## src/rtl/cla_pipe_adder.sv

```systemverilog
// Pipelined block carry-lookahead adder/subtractor with a valid/ready handshake and status flags.
// Optional signed saturation in the last stage is enabled by defining CLA_SAT_EN.
module cla_pipe_adder #(
  parameter int WIDTH  = 32,
  parameter int BLK    = 4,
  parameter int STAGES = 2
) (
  input  logic             clk,
  input  logic             rst_n,
  input  logic             in_valid,
  output logic             in_ready,
  input  logic [WIDTH-1:0] a,
  input  logic [WIDTH-1:0] b,
  input  logic             cin,
  input  logic             sub,
  input  logic             sat,
  output logic             out_valid,
  input  logic             out_ready,
  output logic [WIDTH-1:0] sum,
  output logic             cout,
  output logic             ovf,
  output logic             zero
);

  localparam int SEG = WIDTH / STAGES;
  localparam int NG  = SEG / BLK;
  localparam int MSB = WIDTH - 1;

  if ((WIDTH % STAGES) != 0 || ((WIDTH / STAGES) % BLK) != 0) begin : g_bad_cfg
    $error("cla_pipe_adder: WIDTH must split into STAGES segments of whole BLK-bit groups");
  end

  // Carry into every bit of a BLK-bit group, full lookahead from c.
  function automatic logic [BLK:0] f_blk_carry(input logic [BLK-1:0] p,
                                               input logic [BLK-1:0] g,
                                               input logic           c);
    logic [BLK:0] w_cv;
    logic         w_t;
    for (int j = 0; j <= BLK; j++) begin
      w_t = c;
      for (int i = 0; i < j; i++) w_t = w_t & p[i];
      w_cv[j] = w_t;
      for (int i = 0; i < j; i++) begin
        w_t = g[i];
        for (int k = i + 1; k < j; k++) w_t = w_t & p[k];
        w_cv[j] = w_cv[j] | w_t;
      end
    end
    return w_cv;
  endfunction

  function automatic logic [NG:0] f_grp_carry(input logic [NG-1:0] p,
                                              input logic [NG-1:0] g,
                                              input logic          c);
    logic [NG:0] w_cv;
    logic        w_t;
    for (int j = 0; j <= NG; j++) begin
      w_t = c;
      for (int i = 0; i < j; i++) w_t = w_t & p[i];
      w_cv[j] = w_t;
      for (int i = 0; i < j; i++) begin
        w_t = g[i];
        for (int k = i + 1; k < j; k++) w_t = w_t & p[k];
        w_cv[j] = w_cv[j] | w_t;
      end
    end
    return w_cv;
  endfunction

  // One segment: group P/G, second-level lookahead across groups, then bit sums. Returns {cout, sum}.
  function automatic logic [SEG:0] f_seg(input logic [SEG-1:0] p,
                                         input logic [SEG-1:0] g,
                                         input logic           c);
    logic [NG-1:0]  w_gp;
    logic [NG-1:0]  w_gg;
    logic [NG:0]    w_gc;
    logic [BLK:0]   w_bc;
    logic [SEG-1:0] w_s;
    for (int j = 0; j < NG; j++) begin
      w_bc    = f_blk_carry(p[j*BLK +: BLK], g[j*BLK +: BLK], 1'b0);
      w_gg[j] = w_bc[BLK];
      w_gp[j] = &p[j*BLK +: BLK];
    end
    w_gc = f_grp_carry(w_gp, w_gg, c);
    for (int j = 0; j < NG; j++) begin
      w_bc                = f_blk_carry(p[j*BLK +: BLK], g[j*BLK +: BLK], w_gc[j]);
      w_s[j*BLK +: BLK]   = p[j*BLK +: BLK] ^ w_bc[BLK-1:0];
    end
    return {w_gc[NG], w_s};
  endfunction

  logic             r_out_vld;
  logic [WIDTH-1:0] r_sum;
  logic             r_cout;
  logic             r_ovf;
  logic             r_zero;

  logic             w_stall;
  logic [WIDTH-1:0] w_beff;
  logic [WIDTH-1:0] w_in_p;
  logic [WIDTH-1:0] w_in_g;
  logic             w_c0;
  logic             w_sat_in;

  // A stall freezes the whole pipe, so bubbles keep their slots.
  assign w_stall  = r_out_vld && !out_ready;
  assign in_ready = !w_stall;

  assign w_beff = sub ? ~b : b;
  assign w_c0   = sub ? 1'b1 : cin;
  assign w_in_p = a ^ w_beff;
  assign w_in_g = a & w_beff;

`ifdef CLA_SAT_EN
  assign w_sat_in = sat;
`else
  logic w_sat_unused;
  assign w_sat_in     = 1'b0;
  assign w_sat_unused = sat;
`endif

  for (genvar s = 0; s < STAGES - 1; s++) begin : g_st
    localparam int LO = s * SEG;
    localparam int UW = WIDTH - LO;

    logic [UW-1:0]     w_p;
    logic [UW-1:0]     w_g;
    logic [LO+SEG-1:0] w_done;
    logic              w_c;
    logic              w_vld;
    logic              w_sat;
    logic              w_amsb;
    logic              w_bmsb;
    logic [SEG:0]      w_seg;

    logic [LO+SEG-1:0] r_done;
    logic [UW-SEG-1:0] r_p;
    logic [UW-SEG-1:0] r_g;
    logic              r_c;
    logic              r_vld;
    logic              r_sat;
    logic              r_amsb;
    logic              r_bmsb;

    if (s == 0) begin : g_src
      assign w_p    = w_in_p;
      assign w_g    = w_in_g;
      assign w_c    = w_c0;
      assign w_vld  = in_valid;
      assign w_sat  = w_sat_in;
      assign w_amsb = a[MSB];
      assign w_bmsb = w_beff[MSB];
      assign w_done = w_seg[SEG-1:0];
    end else begin : g_src
      assign w_p    = g_st[s-1].r_p;
      assign w_g    = g_st[s-1].r_g;
      assign w_c    = g_st[s-1].r_c;
      assign w_vld  = g_st[s-1].r_vld;
      assign w_sat  = g_st[s-1].r_sat;
      assign w_amsb = g_st[s-1].r_amsb;
      assign w_bmsb = g_st[s-1].r_bmsb;
      assign w_done = {w_seg[SEG-1:0], g_st[s-1].r_done};
    end

    assign w_seg = f_seg(w_p[SEG-1:0], w_g[SEG-1:0], w_c);

    always_ff @(posedge clk or negedge rst_n) begin
      if (!rst_n) begin
        r_vld  <= 1'b0;
        r_done <= '0;
        r_p    <= '0;
        r_g    <= '0;
        r_c    <= 1'b0;
        r_sat  <= 1'b0;
        r_amsb <= 1'b0;
        r_bmsb <= 1'b0;
      end else if (!w_stall) begin
        r_vld <= w_vld;
        if (w_vld) begin
          r_done <= w_done;
          r_p    <= w_p[UW-1:SEG];
          r_g    <= w_g[UW-1:SEG];
          r_c    <= w_seg[SEG];
          r_sat  <= w_sat;
          r_amsb <= w_amsb;
          r_bmsb <= w_bmsb;
        end
      end
    end
  end

  logic [SEG-1:0]   w_fp;
  logic [SEG-1:0]   w_fg;
  logic             w_fc;
  logic             w_fvld;
  logic             w_fsat;
  logic             w_famsb;
  logic             w_fbmsb;
  logic [SEG:0]     w_fseg;
  logic [WIDTH-1:0] w_raw;
  logic [WIDTH-1:0] w_res;
  logic             w_ovf;

  if (STAGES == 1) begin : g_fsrc
    assign w_fp    = w_in_p;
    assign w_fg    = w_in_g;
    assign w_fc    = w_c0;
    assign w_fvld  = in_valid;
    assign w_fsat  = w_sat_in;
    assign w_famsb = a[MSB];
    assign w_fbmsb = w_beff[MSB];
    assign w_raw   = w_fseg[SEG-1:0];
  end else begin : g_fsrc
    assign w_fp    = g_st[STAGES-2].r_p;
    assign w_fg    = g_st[STAGES-2].r_g;
    assign w_fc    = g_st[STAGES-2].r_c;
    assign w_fvld  = g_st[STAGES-2].r_vld;
    assign w_fsat  = g_st[STAGES-2].r_sat;
    assign w_famsb = g_st[STAGES-2].r_amsb;
    assign w_fbmsb = g_st[STAGES-2].r_bmsb;
    assign w_raw   = {w_fseg[SEG-1:0], g_st[STAGES-2].r_done};
  end

  assign w_fseg = f_seg(w_fp, w_fg, w_fc);

  // Overflow is judged on the wrapped sum; the clamp only replaces the result value.
  always_comb begin
    w_ovf = (w_famsb == w_fbmsb) && (w_raw[MSB] != w_famsb);
    w_res = w_raw;
    if (w_fsat && w_ovf) begin
      w_res = w_famsb ? {1'b1, {MSB{1'b0}}} : {1'b0, {MSB{1'b1}}};
    end
  end

  always_ff @(posedge clk or negedge rst_n) begin
    if (!rst_n) begin
      r_out_vld <= 1'b0;
      r_sum     <= '0;
      r_cout    <= 1'b0;
      r_ovf     <= 1'b0;
      r_zero    <= 1'b0;
    end else if (!w_stall) begin
      r_out_vld <= w_fvld;
      if (w_fvld) begin
        r_sum  <= w_res;
        r_cout <= w_fseg[SEG];
        r_ovf  <= w_ovf;
        r_zero <= (w_res == '0);
      end
    end
  end

  assign out_valid = r_out_vld;
  assign sum       = r_sum;
  assign cout      = r_cout;
  assign ovf       = r_ovf;
  assign zero      = r_zero;

endmodule

```

## config.mk

```make
export PLATFORM = ihp-sg13g2
export DESIGN_NAME = cla_pipe_adder
export DESIGN_NICKNAME = d
export VERILOG_FILES = /design/src/rtl/cla_pipe_adder.sv
export SDC_FILE = /design/constraint.sdc
export NUM_CORES = 1
export LEC_CHECK = 0
export BUFFER_PORTS_ARGS = -buffer_cell sg13g2_buf_2
export CORE_UTILIZATION = 60
export DETAILED_ROUTE_END_ITERATION = 8
export GPL_TIMING_DRIVEN = 0
export PLACE_DENSITY_LB_ADDON = 0.05
export SLEW_MARGIN = 20
export SYNTH_ARGS = -nofsm -noshare
export SYNTH_HDL_FRONTEND = slang
export SYNTH_SLANG_ARGS = --single-unit
```

## constraint.sdc

```tcl
create_clock -name clk -period 5.5 [get_ports clk]
set_input_delay 0 -clock clk [delete_from_list [all_inputs] [get_ports clk]]
set_output_delay 0 -clock clk [all_outputs]
set_load 0.05 [all_outputs]
```

# ---- Yosys cells after proc, flatten, opt, wreduce, memory -nomap -nowiden
# Cells that the tools add are included.
dict set report totals {
  ff_bits 88
  inputBits 71
  output_inout_bits 37
  wordCells 227
}
dict set report op_classes {
  eq_ne 2
  n_mux 2
  bitwise 196
  n_reduce_logical 15
}
# operator n
set op_table {}
lappend op_table {{AND 1 bit} 92}
lappend op_table {{OR 1 bit} 92}
lappend op_table {{AND 32 bit} 1}
lappend op_table {{zero test 32 bit} 1}
lappend op_table {{two-way mux 32 bit} 1}
lappend op_table {{NOT 32 bit} 1}
lappend op_table {{AND reduction 4 bit} 8}
lappend op_table {{XOR 32 bit} 1}
lappend op_table {{XOR 4 bit} 8}
lappend op_table {{AND reduction 2 bit} 2}
lappend op_table {{logical AND 1 bit} 2}
lappend op_table {{zero test 1 bit} 2}
lappend op_table {{equality test 1 bit} 1}
lappend op_table {{two-way mux 1 bit} 1}
lappend op_table {{inequality test 1 bit} 1}
lappend op_table {{NOT 1 bit} 1}

# ---- Depth between registers and ports, before layout
# Gate-level depths: netlist (run 1).
dict set report depth {
  ltp_word 21
  depth_mapped 14
  mapped_depth_nobuf 13
}

# ---- Worst setup path after synthesis (run 1)
# No wires, ideal clock.
dict set report synth_path {
  path_kind {register -> register}
  start {reg g_st[0].r_c}
  end {reg r_ovf, in the netlist ovf}
  setup_time_ns 0.128
  arrival_time_ns 1.851
  required_time_ns 5.372
  setup_slack_ns 3.520
  path_stages_with_launch 14
  path_buffers 0
  synth_period_minus_slack_ns 1.980
  path_cell_list {dfrbpq_1 > a21o_1 > a21o_1 > a21oi_1 > o21ai_1 > a21o_1 > a221oi_1 > or3_1 > nand2_1 > nand2_1 > a21oi_1 > xor2_1 > mux2_1 > o21ai_1}
}
dict set report synth_via {
  elab_chain_len 15
}
# element line
set synth_rtl {}
lappend synth_rtl {{from (decl)} 139} ;# logic r_c;
lappend synth_rtl {{from (signal assigned)} 183} ;# r_c <= w_seg[SEG];
lappend synth_rtl {{AND 1 bit (3 in a row)} 59} ;# for (int i = 0; i < j; i++) w_t = w_t & p[i];
lappend synth_rtl {{OR 1 bit (3 in a row)} 64} ;# w_cv[j] = w_cv[j] | w_t;
lappend synth_rtl {{AND 1 bit (3 in a row)} n/a}
lappend synth_rtl {{OR 1 bit (3 in a row)} 46} ;# w_cv[j] = w_cv[j] | w_t;
lappend synth_rtl {{XOR 4 bit} 87} ;# w_s[j*BLK +: BLK] = p[j*BLK +: BLK] ^ w_bc[BLK-1:0];
lappend synth_rtl {{inequality test 1 bit} 228} ;# w_ovf = (w_famsb == w_fbmsb) && (w_raw[MSB] != w_famsb);
lappend synth_rtl {{logical AND 1 bit} 228}
lappend synth_rtl {{to (signal assigned)} 247} ;# r_ovf <= w_ovf;
lappend synth_rtl {{to (decl)} 95} ;# logic r_ovf;
# No other way between the ends.
# A chain may end at the register's enable or synchronous reset.

# ---- Worst setup path after layout (run 1)
dict set report layout_path {
  start {reg g_st[0].r_c}
  end {reg r_zero, in the netlist zero}
}
dict set report layout_via {
  elab_chain_len 14
  elab_cells_between_ends 50
  classes_between {49 x bitwise; 1 x reduce/logical}
}
# element line
set layout_rtl {}
lappend layout_rtl {{AND 1 bit (3 in a row)} 59}
lappend layout_rtl {{OR 1 bit (3 in a row)} 64}
lappend layout_rtl {{AND 1 bit (3 in a row)} n/a}
lappend layout_rtl {{OR 1 bit (3 in a row)} 46}
lappend layout_rtl {{XOR 4 bit} 87}
lappend layout_rtl {{zero test 32 bit *} 248} ;# r_zero <= (w_res == '0);
lappend layout_rtl {{to (signal assigned)} 248}
lappend layout_rtl {{to (decl)} 96} ;# logic r_zero;
# Mark *: on every way between the ends. The rest lies on a longest branch, timed or not.

==> results.sh, run 1 <==
export IMPL_initialDrtViolationCount=364
export IMPL_globalplace_congestion=0.500
export IMPL_nets=944
export IMPL_fin_tns_setup_ps=0
export IMPL_cp_data_arrival_time_ps=2640
export IMPL_grt_pass1_vias=5358
export IMPL_fin_area_um2=12800
export IMPL_setup_violations=0
export IMPL_max_stage_delay_ps=230
export IMPL_maxSlewViolCount=0
export IMPL_cap_violations=0
export IMPL_wl_metal3_um=8440
export IMPL_timing_rr_start="g_st[0].r_c$_DFFE_PN0P_"
export IMPL_via_per_inst=6.14
export IMPL_synthesis_nets=731
export IMPL_hold_violations=0
export IMPL_vias=5398
export IMPL_cts_tree="done"
export IMPL_hold_path_class="in2reg"
export IMPL_synth_seq_area_share_pct=42.1
export IMPL_r2r_cells=13
export IMPL_synth_top_area_share_pct=42.1
export IMPL_holdPathStages=4
export IMPL_cts_buffer_depth=2
export IMPL_grt_overflow_total=0
export IMPL_postCtsResizedCells=0
export IMPL_ys_ff_latch=88
export IMPL_worstPathMaxFanout=5
export IMPL_worstMarginPinSlew_ps=375
export IMPL_end_kind="flop"
export IMPL_place_area_um2=11400
export IMPL_wirelength_um=22400
export IMPL_wl_metal2_um=12600
export IMPL_period_needed_ps=2440
export IMPL_nFillCells=723
export IMPL_rsz0062_at_grt="no"
export IMPL_path_common_cell="a21o_1"
export IMPL_required_ps=5700
export IMPL_fp_coreArea_um2=16700
export IMPL_dp_hpwl_um=16500
export IMPL_row_count=34
export IMPL_cts_root_buf="buf_4"
export IMPL_taps=0
export IMPL_area_growth_syn_to_layout_pct=25.0
export IMPL_clock_latency_ps=330
export IMPL_pwr_density_cell_nw_per_um2=180
export IMPL_syn_area_per_cell_um2=15.5
export IMPL_r2r_slack_ps=3060
export IMPL_die_h_um=166
export IMPL_max_freq_ghz=0.410
export IMPL_die_w_um=166
export IMPL_clock_skew_ps=3.11
export IMPL_synthTopCellsByArea="dfrbpq_1 42%, xnor2_1 8.5%, o21ai_1 8.2%, nand2_1 5.6%, xor2_1 5.5%"
export IMPL_grtUsageTotal_pct=11.1
export IMPL_ir_drop_mv=1.70
export IMPL_fin_crit_sh_pct=44.3
export IMPL_drv_fanout=1
export IMPL_clkTransAtPathRegs_ps=30
export IMPL_wl_per_cell_um=25.5
export IMPL_wl_metal4_um=1300
export IMPL_cts_setup_buffers=0
export IMPL_ioPinCount=108
export IMPL_netlist_area_um2=10200
export IMPL_yosys_warnings=1
export IMPL_yosys_area_top_type="dfrbpq_1"
export IMPL_grt_antenna_before_repair=0
export IMPL_die_area_um2=27400
export IMPL_status="finished, violations left"
export IMPL_startpoint_type="flop"
export IMPL_cts_sinks=88
export IMPL_cp_startpoint="g_st[0].r_c$_DFFE_PN0P_"
export IMPL_grt_max_degree=17
export IMPL_p_leak_nw=344
export IMPL_timing_setup_critical_path_class="reg2reg"
export IMPL_slew_headroom_pct=85.1
export IMPL_io_buffers=90
export IMPL_drc=0
export IMPL_grt_pass1_wl_um=35400
export IMPL_initial_core_util_pct=61.3
export IMPL_worstSetupEndpoint="zero$_DFFE_PN0P_"
export IMPL_violations="max-fanout violations"
export IMPL_synthDistinctLibCells=33
export IMPL_first_pass_iters=4
export IMPL_crit_chain="a21o_1 -> a21o_1 -> a21oi_1 -> o21ai_1 -> a21o_1 -> a221oi_1 -> or3_1 -> nand2_1 -> a21o_1 -> a21oi_1 -> xor2_1 -> nand4_1 -> o21ai_1"
export IMPL_drtAntennaViolNets=0
export IMPL_antenna_cells=0
export IMPL_cts_made_buffers=17
export IMPL_drive_above_1_share_pct=14.9
export IMPL_reg2reg_to="zero$_DFFE_PN0P_"
export IMPL_htreeDepth=4
export IMPL_synth_cells=660
export IMPL_crit_slowest_cell="dfrbpq_1"
==> routing by layer <==
layer   track usage (%)  part of all wire, %  up-vias
Metal5                0                0.054        -
Metal4            0.692                  5.8        2
Metal3             14.7                   38      188
Metal2             31.0                   56     2479
Metal1                -                    -     2729
==> sequential cells by signal, indices dropped and copies added (netlist names) <==
name	count
cout	1
g_st.r_amsb	1
g_st.r_bmsb	1
g_st.r_c	1
g_st.r_done	16
g_st.r_g	16
g_st.r_p	16
g_st.r_vld	1
out_valid	1
ovf	1
sum	32
zero	1
==> cell usage in the layout (no fill, tap or decap), drive strengths merged <==
master | netlist | final
a21o | 7 | 7
a21oi | 41 | 41
a221oi | 5 | 5
a22oi | 9 | 9
and2 | 7 | 7
and3 | 4 | 4
buf | 48 | 198
dfrbpq | 88 | 88
dlygate4sd3 | 0 | 61
inv | 31 | 39
mux2 | 26 | 26
nand2 | 79 | 79
nand2b | 15 | 15
nand3 | 27 | 27
nand3b | 4 | 4
nand4 | 3 | 3
nor2 | 23 | 23
nor2b | 8 | 8
nor3 | 19 | 19
nor4 | 9 | 9
o21ai | 93 | 93
or2 | 8 | 8
or3 | 7 | 7
xnor2 | 60 | 60
xor2 | 39 | 39
==> layout make-up <==
class,instances,area (um2),area share [%]
Inverter,31,169,1.32
Clock buffer,17,392,3.06
Clock inverter,8,43.5,0.340
Timing Repair Buffer,194,2120,16.6
Sequential cell,88,4310,33.7
Buffer,48,497,3.88
Multi-Input combinational cell,493,5260,41.1
==> how the worst min path moves through the flow <==
stage,startpoint,endpoint,slack [ps]
final,a[5],g_st[0].r_done[5]$_DFFE_PN0P_,5
after global routing,b[30],g_st[0].r_p[14]$_DFFE_PN0P_,20
after global placement,a[26],g_st[0].r_g[10]$_DFFE_PN0P_,180
after floorplan,rst_n,cout$_DFFE_PN0P_,100
after CTS,a[5],g_st[0].r_done[5]$_DFFE_PN0P_,0.1
after detailed placement,a[25],g_st[0].r_g[9]$_DFFE_PN0P_,180
==> cells by family after synthesis <==
family	Yosys count	synth area share, %
AND/OR/NAND/NOR	213	18.3
flip-flops	88	42.1
multiplexers	26	4.61
XOR/XNOR	99	14.0
AO/OA/AOI/OAI	155	14.5
buffers and inverters	79	6.50
==> synth_stat cells (all sizes together) <==
cell    number
nand3       27
and2         7
nand3b       4
and3         4
dfrbpq      88
a21oi       41
nor3        19
nor2        23
or2          8
or3          7
a21o         7
mux2        26
inv         31
nor4         9
xnor2       60
nand2b      15
nor2b        8
buf         48
a221oi       5
o21ai       93
nand2       79
a22oi        9
xor2        39
nand4        3
==> where the power goes <==
part           internal (mW)  switching [mW]
clock                  0.224           0.160
combinational          0.278           0.439
sequential              1.12          0.0853
total                   1.63           0.685
==> worst max-delay path: cells and delay by family (launching register included) <==
kind / cells / cell delay (ps)
flip-flops: 1 / 230
AND/OR/NAND/NOR: 3 / 490
XOR/XNOR: 1 / 180
AO/OA/AOI/OAI: 9 / 1420
==> timing repair <==
| action | CTS | global route |
|---|---|---|
| endpoints found under the hold margin | 45 | 0 |
| setup endpoints to repair | 0 | 0 |
| hold buffers | 61 | 0 |
==> per-stage QoR <==
| stage | hold WS [ps] | instances | util (%) | total power [mW] | setup slack [ps] |
|---|---|---|---|---|---|
| 5_1_grt | 17.3 | 879 | 76.6 | 2.41 | 2880 |
| 6_report | 5.05 | 879 | 76.6 | 2.31 | 3060 |
| 3_5_place_dp | 182 | 793 | 68.0 | 1.90 | 3100 |
| 2_1_floorplan | 97.0 | 660 | - | 1.68 | 3520 |
| 4_1_cts | 0.126 | 879 | 76.6 | 2.31 | 3090 |
| 3_3_place_gp | 176 | 750 | 66.1 | 1.87 | 3160 |
Power figures use the tool's default switching activity.
==> run 2, diff against run 1 <==
--- a/config.mk
+++ b/config.mk
@@ -6,7 +6,7 @@
 export NUM_CORES = 1
 export LEC_CHECK = 0
 export BUFFER_PORTS_ARGS = -buffer_cell sg13g2_buf_2
-export CORE_UTILIZATION = 60
+export CORE_UTILIZATION = 52
 export DETAILED_ROUTE_END_ITERATION = 8
 export GPL_TIMING_DRIVEN = 0
 export PLACE_DENSITY_LB_ADDON = 0.05
==> constraint.sdc (replaced) <==
create_clock -name clk -period 2.1 [get_ports clk]
set_input_delay 0 -clock clk [delete_from_list [all_inputs] [get_ports clk]]
set_output_delay 0 -clock clk [all_outputs]
set_load 0.05 [all_outputs]
==> run 2 against run 1 <==
  * The flow still finishes with violations (max-fanout violations)
  * Clock-buffer cell count unchanged
  * Register-to-register slack worse by 3000 ps
  * Worst setup slack worse by 3000 ps
  * Cell area up 0.82%
  * Final cell count down 1.1%
  * Sequential power rose to 2.6 times the previous value
  * First-iteration DRC count down 22%
  * Non-clock buffer count down 10
  * Largest power group unchanged
==> results.sh, run 2 (synthesis gave the netlist of run 1 again) <==
export IMPL_drc=0
export IMPL_via_per_inst=5.93
export IMPL_worstPathMaxFanout=5
export IMPL_final_cell_mix="94 x buf_2, 93 x o21ai_1, 87 x buf_1"
export IMPL_maxSlewViolCount=0
export IMPL_worstSetupEndpoint="zero$_DFFE_PN0P_"
export IMPL_cts_sinks=88
export IMPL_r2r_slack_ps=60
export IMPL_startpoint_type="flop"
export IMPL_required_ps=2260
export IMPL_grt_max_degree=17
export IMPL_die_area_um2=30700
export IMPL_fp_coreArea_um2=19000
export IMPL_cp_startpoint="g_st[0].r_p[0]$_DFFE_PN0P_"
export IMPL_io_buffers=90
export IMPL_timing_setup_critical_path_class="reg2reg"
export IMPL_setup_violations=0
export IMPL_drive_above_1_share_pct=16.3
export IMPL_reg2reg_to="zero$_DFFE_PN0P_"
export IMPL_row_count=36
export IMPL_cts_root_buf="buf_8"
export IMPL_clock_skew_ps=13.1
export IMPL_initial_core_util_pct=53.9
export IMPL_violations="max-fanout violations"
export IMPL_initialDrtViolationCount=285
export IMPL_grt_antenna_before_repair=0
export IMPL_htreeDepth=4
export IMPL_antenna_cells=0
export IMPL_clkTransAtPathRegs_ps=30
export IMPL_drv_fanout=1
export IMPL_die_h_um=175
export IMPL_end_kind="flop"
export IMPL_wirelength_um=22100
export IMPL_status="finished, violations left"
export IMPL_clock_latency_ps=300
export IMPL_slew_headroom_pct=87.8
export IMPL_nets=934
export IMPL_ioPinCount=108
export IMPL_ir_drop_mv=5.20
export IMPL_dp_hpwl_um=17400
export IMPL_globalplace_congestion=0.507
export IMPL_largest_register_ffs=32
export IMPL_multi_input_area_um2=5290
export IMPL_seqCellArea_um2=4310
export IMPL_pwr_density_cell_nw_per_um2=520
export IMPL_holdWs_ps=19.3
export IMPL_fin_crit_sh_pct=97.1
export IMPL_timing_rr_start="g_st[0].r_p[0]$_DFFE_PN0P_"
export IMPL_worstMarginPinSlew_ps=306
export IMPL_taps=0
export IMPL_die_w_um=175
export IMPL_grtUsageTotal_pct=9.64
export IMPL_rsz0062_at_grt="yes"
export IMPL_grt_overflow_total=0
export IMPL_cts_buffer_depth=2
export IMPL_cp_data_arrival_time_ps=2200
export IMPL_period_needed_ps=2040
export IMPL_drtAntennaViolNets=0
export IMPL_wl_per_cell_um=25.4
export IMPL_vias=5156
export IMPL_max_freq_ghz=0.490
export IMPL_hold_violations=0
export IMPL_first_pass_iters=5
export IMPL_grt_pass1_vias=5063
export IMPL_area_growth_syn_to_layout_pct=26.0
export IMPL_p_leak_nw=478
export IMPL_cts_tree="done"
export IMPL_hold_path_class="in2reg"
export IMPL_cts_made_buffers=17
export IMPL_final_core_util_pct=67.9
export IMPL_nFillCells=926
export IMPL_final_common_cell="buf_2"
export IMPL_grt_pass1_wl_um=33700
export IMPL_cap_violations=0
export IMPL_r2r_cells=13
run 2: metal layers:
| metal | track usage, % | vias up | routed length (um) |
|---|---|---|---|
| Metal4 | 0.294 | 0 | 892 |
| Metal1 | - | 2710 | - |
| Metal5 | 0 | - | 0 |
| Metal2 | 26.7 | 2312 | 12500 |
| Metal3 | 13.2 | 134 | 8640 |
run 2: stage by stage:
step	instances	setup TNS (ps)	setup WS, ps	instance area (um2)	power (mW)
after detailed placement	792	-5070	-332	11400	4.99
after floorplan	660	0	120	10200	4.40
after global routing	869	-120	-96.5	12900	6.99
after CTS	860	0	19.4	12800	6.73
final	869	0	60.7	12900	6.71
after global placement	750	-914	-231	11100	4.92
run 2: worst min-delay path by stage:
stage,from,end,slack [ps],depth (start not counted)
2_1_floorplan,rst_n,cout$_DFFE_PN0P_,100,0
3_3_place_gp,a[17],g_st[0].r_g[1]$_DFFE_PN0P_,180,3
3_5_place_dp,a[24],g_st[0].r_g[8]$_DFFE_PN0P_,180,3
4_1_cts,a[7],g_st[0].r_done[7]$_DFFE_PN0P_,1,4
5_1_grt,a[13],g_st[0].r_done[14]$_DFFE_PN0P_,1,3
6_report,a[7],g_st[0].r_done[7]$_DFFE_PN0P_,20,4
run 2: worst max-delay path, stage by stage, from the launching register on:
cell and delay, ps:
dfrbpq_2 200, a21o_1 140, a21o_2 160, a21oi_2 90, o21ai_1 100, a21o_1 160, a221oi_1 200, or3_1 170
nand2_2 70, a21o_1 140, a21oi_2 80, xor2_1 140, nand4_1 170, o21ai_1 110
run 2: repair_timing:
item                       CTS  global route
gates resized for setup      6             3
hold buffers                34             3
hold endpoints to repair    35             1
setup endpoints to repair    6             6
pin swaps                    9            10
setup buffers                9             6
run 2: where the power goes:
part	internal, mW	switching [mW]
Sequential	2.95	0.220
Clock	1.15	0.515
Combinational	0.725	1.15
run 2: area by class of cell:
| type | count | area share (%) |
|---|---|---|
| Buffer | 48 | 3.85 |
| Clock inverter | 8 | 0.337 |
| Clock buffer | 17 | 5.81 |
| Inverter | 31 | 1.31 |
| Timing Repair Buffer | 184 | 14.3 |
| Multi-Input combinational cell | 493 | 41.0 |
| Sequential cell | 88 | 33.4 |
==> run 3, diff against run 2 <==
--- a/config.mk
+++ b/config.mk
@@ -10,6 +10,7 @@
 export DETAILED_ROUTE_END_ITERATION = 8
 export GPL_TIMING_DRIVEN = 0
 export PLACE_DENSITY_LB_ADDON = 0.05
+export SETUP_SLACK_MARGIN = 0.1
 export SLEW_MARGIN = 20
 export SYNTH_ARGS = -nofsm -noshare
 export SYNTH_HDL_FRONTEND = slang
==> run 3 against run 2 <==
  * The run still ends with max-fanout violations unresolved
  * Clock-buffer cell count stayed put
  * Clock skew about the same
  * Largest cell class unchanged
  * Power increased by 0.32%
  * Global-route usage is the same
  * Critical path depth did not move
  * Via count increased by 1.5%
==> results.sh, run 3 (synthesis gave the netlist of run 1 again) <==
export IMPL_status="finished, violations left"
export IMPL_violations="max-fanout violations"
export IMPL_taps=0
export IMPL_htreeDepth=4
export IMPL_drc=0
export IMPL_r2r_cells=13
export IMPL_worstMarginPinSlew_ps=306
export IMPL_cts_buffer_depth=2
export IMPL_rsz0062_at_grt="yes"
export IMPL_final_common_cell="buf_2"
export IMPL_fin_crit_sh_pct=95.9
export IMPL_p_leak_nw=473
export IMPL_nFillCells=925
export IMPL_vias=5232
export IMPL_crit_buf_inv=0
export IMPL_clock_skew_ps=12.8
export IMPL_grt_overflow_total=0
export IMPL_startpoint_type="flop"
export IMPL_cts_tree="done"
export IMPL_grt_pass1_vias=5061
export IMPL_end_kind="flop"
export IMPL_timing_rr_start="g_st[0].r_p[0]$_DFFE_PN0P_"
export IMPL_final_core_util_pct=68.3
export IMPL_io_buffers=90
export IMPL_drtAntennaViolNets=0
export IMPL_largest_register_ffs=32
export IMPL_wl_per_cell_um=25.3
export IMPL_r2r_slack_ps=90
export IMPL_max_freq_ghz=0.497
export IMPL_antenna_cells=0
export IMPL_die_h_um=175
export IMPL_dp_hpwl_um=17400
export IMPL_period_needed_ps=2010
export IMPL_initial_core_util_pct=53.9
export IMPL_cp_data_arrival_time_ps=2180
export IMPL_area_growth_syn_to_layout_pct=26.8
export IMPL_drive_above_1_share_pct=16.6
export IMPL_crit_family="compound AO/OA/AOI/OAI gates"
export IMPL_die_w_um=175
export IMPL_drv_fanout=1
export IMPL_slew_headroom_pct=87.8
export IMPL_clkTransAtPathRegs_ps=30
export IMPL_ir_drop_mv=6.02
export IMPL_crit_slowest_cell="dfrbpq_2"
export IMPL_final_cell_mix="97 x buf_2, 94 x buf_1, 93 x o21ai_1"
export IMPL_nets=944
export IMPL_cap_violations=0
export IMPL_seqCellArea_um2=4320
export IMPL_grtUsageTotal_pct=9.64
export IMPL_cts_root_buf="buf_8"
export IMPL_first_pass_iters=5
export IMPL_max_stage_delay_ps=200
export IMPL_path_common_cell="a21o_1"
export IMPL_hold_violations=0
export IMPL_die_area_um2=30700
export IMPL_grt_antenna_before_repair=0
export IMPL_row_count=36
export IMPL_clock_latency_ps=300
export IMPL_initialDrtViolationCount=306
export IMPL_globalplace_congestion=0.507
export IMPL_crit_chain="a21o_1 -> a21o_2 -> a21oi_2 -> o21ai_1 -> a21o_1 -> a221oi_1 -> or3_1 -> nand2_2 -> a21o_1 -> a21oi_2 -> xor2_1 -> nand4_1 -> o21ai_1"
export IMPL_hp_start="a[7]"
export IMPL_timing_setup_critical_path_class="reg2reg"
export IMPL_worstPathMaxFanout=5
export IMPL_via_per_inst=5.95
export IMPL_cts_sinks=88
export IMPL_grt_pass1_wl_um=33700
export IMPL_setup_violations=0
export IMPL_hold_path_class="in2reg"
export IMPL_multi_input_area_um2=5290
export IMPL_reg2reg_to="zero$_DFFE_PN0P_"
export IMPL_pwr_density_cell_nw_per_um2=518
export IMPL_min_to="g_st[0].r_done[7]$_DFFE_PN0P_"
export IMPL_design_power_total_mw=6.73
export IMPL_cts_made_buffers=17
export IMPL_ioPinCount=108
export IMPL_holdPathStages=4
export IMPL_grt_max_degree=17
export IMPL_fp_coreArea_um2=19000
export IMPL_required_ps=2260
export IMPL_maxSlewViolCount=0
export IMPL_wirelength_um=22200
run 3: worst register-to-register path, stage by stage, from the launching register on:
cell,delay (ps)
dfrbpq_2,200
a21o_1,130
a21o_2,160
a21oi_2,80
o21ai_1,100
a21o_1,160
a221oi_1,200
or3_1,170
nand2_2,70
a21o_1,140
a21oi_2,80
xor2_1,140
nand4_1,160
o21ai_1,110
run 3: cell type report:
cell class,count,share of cell area (%)
buffer,48,3.83
clock buffer,17,5.77
clock inverter,8,0.335
inverter,31,1.30
multi-input combinational,493,40.8
sequential,88,33.2
timing repair buffer,194,14.8
run 3: stage by stage:
stage          cells  hold slack (ps)  worst slack, ps  setup TNS [ps]  instance area, um2
2_1_floorplan    660             97.0              120               0               10200
3_3_place_gp     750              178             -231            -914               11100
4_1_cts          861             1.26             1.39               0               12800
3_5_place_dp     792              181             -332           -5070               11400
6_report         879             22.4             86.9               0               13000
5_1_grt          879             1.34            -56.0           -56.0               13000
run 3: power breakdown:
part,total [mW],switching [mW],internal [mW]
clock network,1.66,0.514,1.15
registers,3.17,0.218,2.95
logic,1.90,1.16,0.737
run 3: worst max path at each step:
stage | start | end | slack [ps] | depth (start not counted)
finish | g_st[0].r_p[0]$_DFFE_PN0P_ | zero$_DFFE_PN0P_ | 90 | 13
global placement | g_st[0].r_c$_DFFE_PN0P_ | zero$_DFFE_PN0P_ | -230 | 13
floorplan | g_st[0].r_c$_DFFE_PN0P_ | ovf$_DFFE_PN0P_ | 120 | 13
global route | g_st[0].r_c$_DFFE_PN0P_ | zero$_DFFE_PN0P_ | -60 | 13
CTS | g_st[0].r_c$_DFFE_PN0P_ | zero$_DFFE_PN0P_ | 1 | 13
detailed placement | sub | g_st[0].r_done[14]$_DFFE_PN0P_ | -330 | 15
run 3: layer usage:
metal	wire, um	vias to the layer above	global-route usage (%)
Metal3	8630	163	13.2
Metal2	12600	2340	26.7
Metal1	-	2729	-
Metal4	978	0	0.294
Metal5	0	-	0
run 3: repair_timing:
item	4_1_cts	5_1_grt
hold buffers	34	3
setup buffers	10	15
hold endpoints to repair	35	1
pin swaps	10	13
gates resized for setup	7	5
endpoints found under the setup margin	13	24
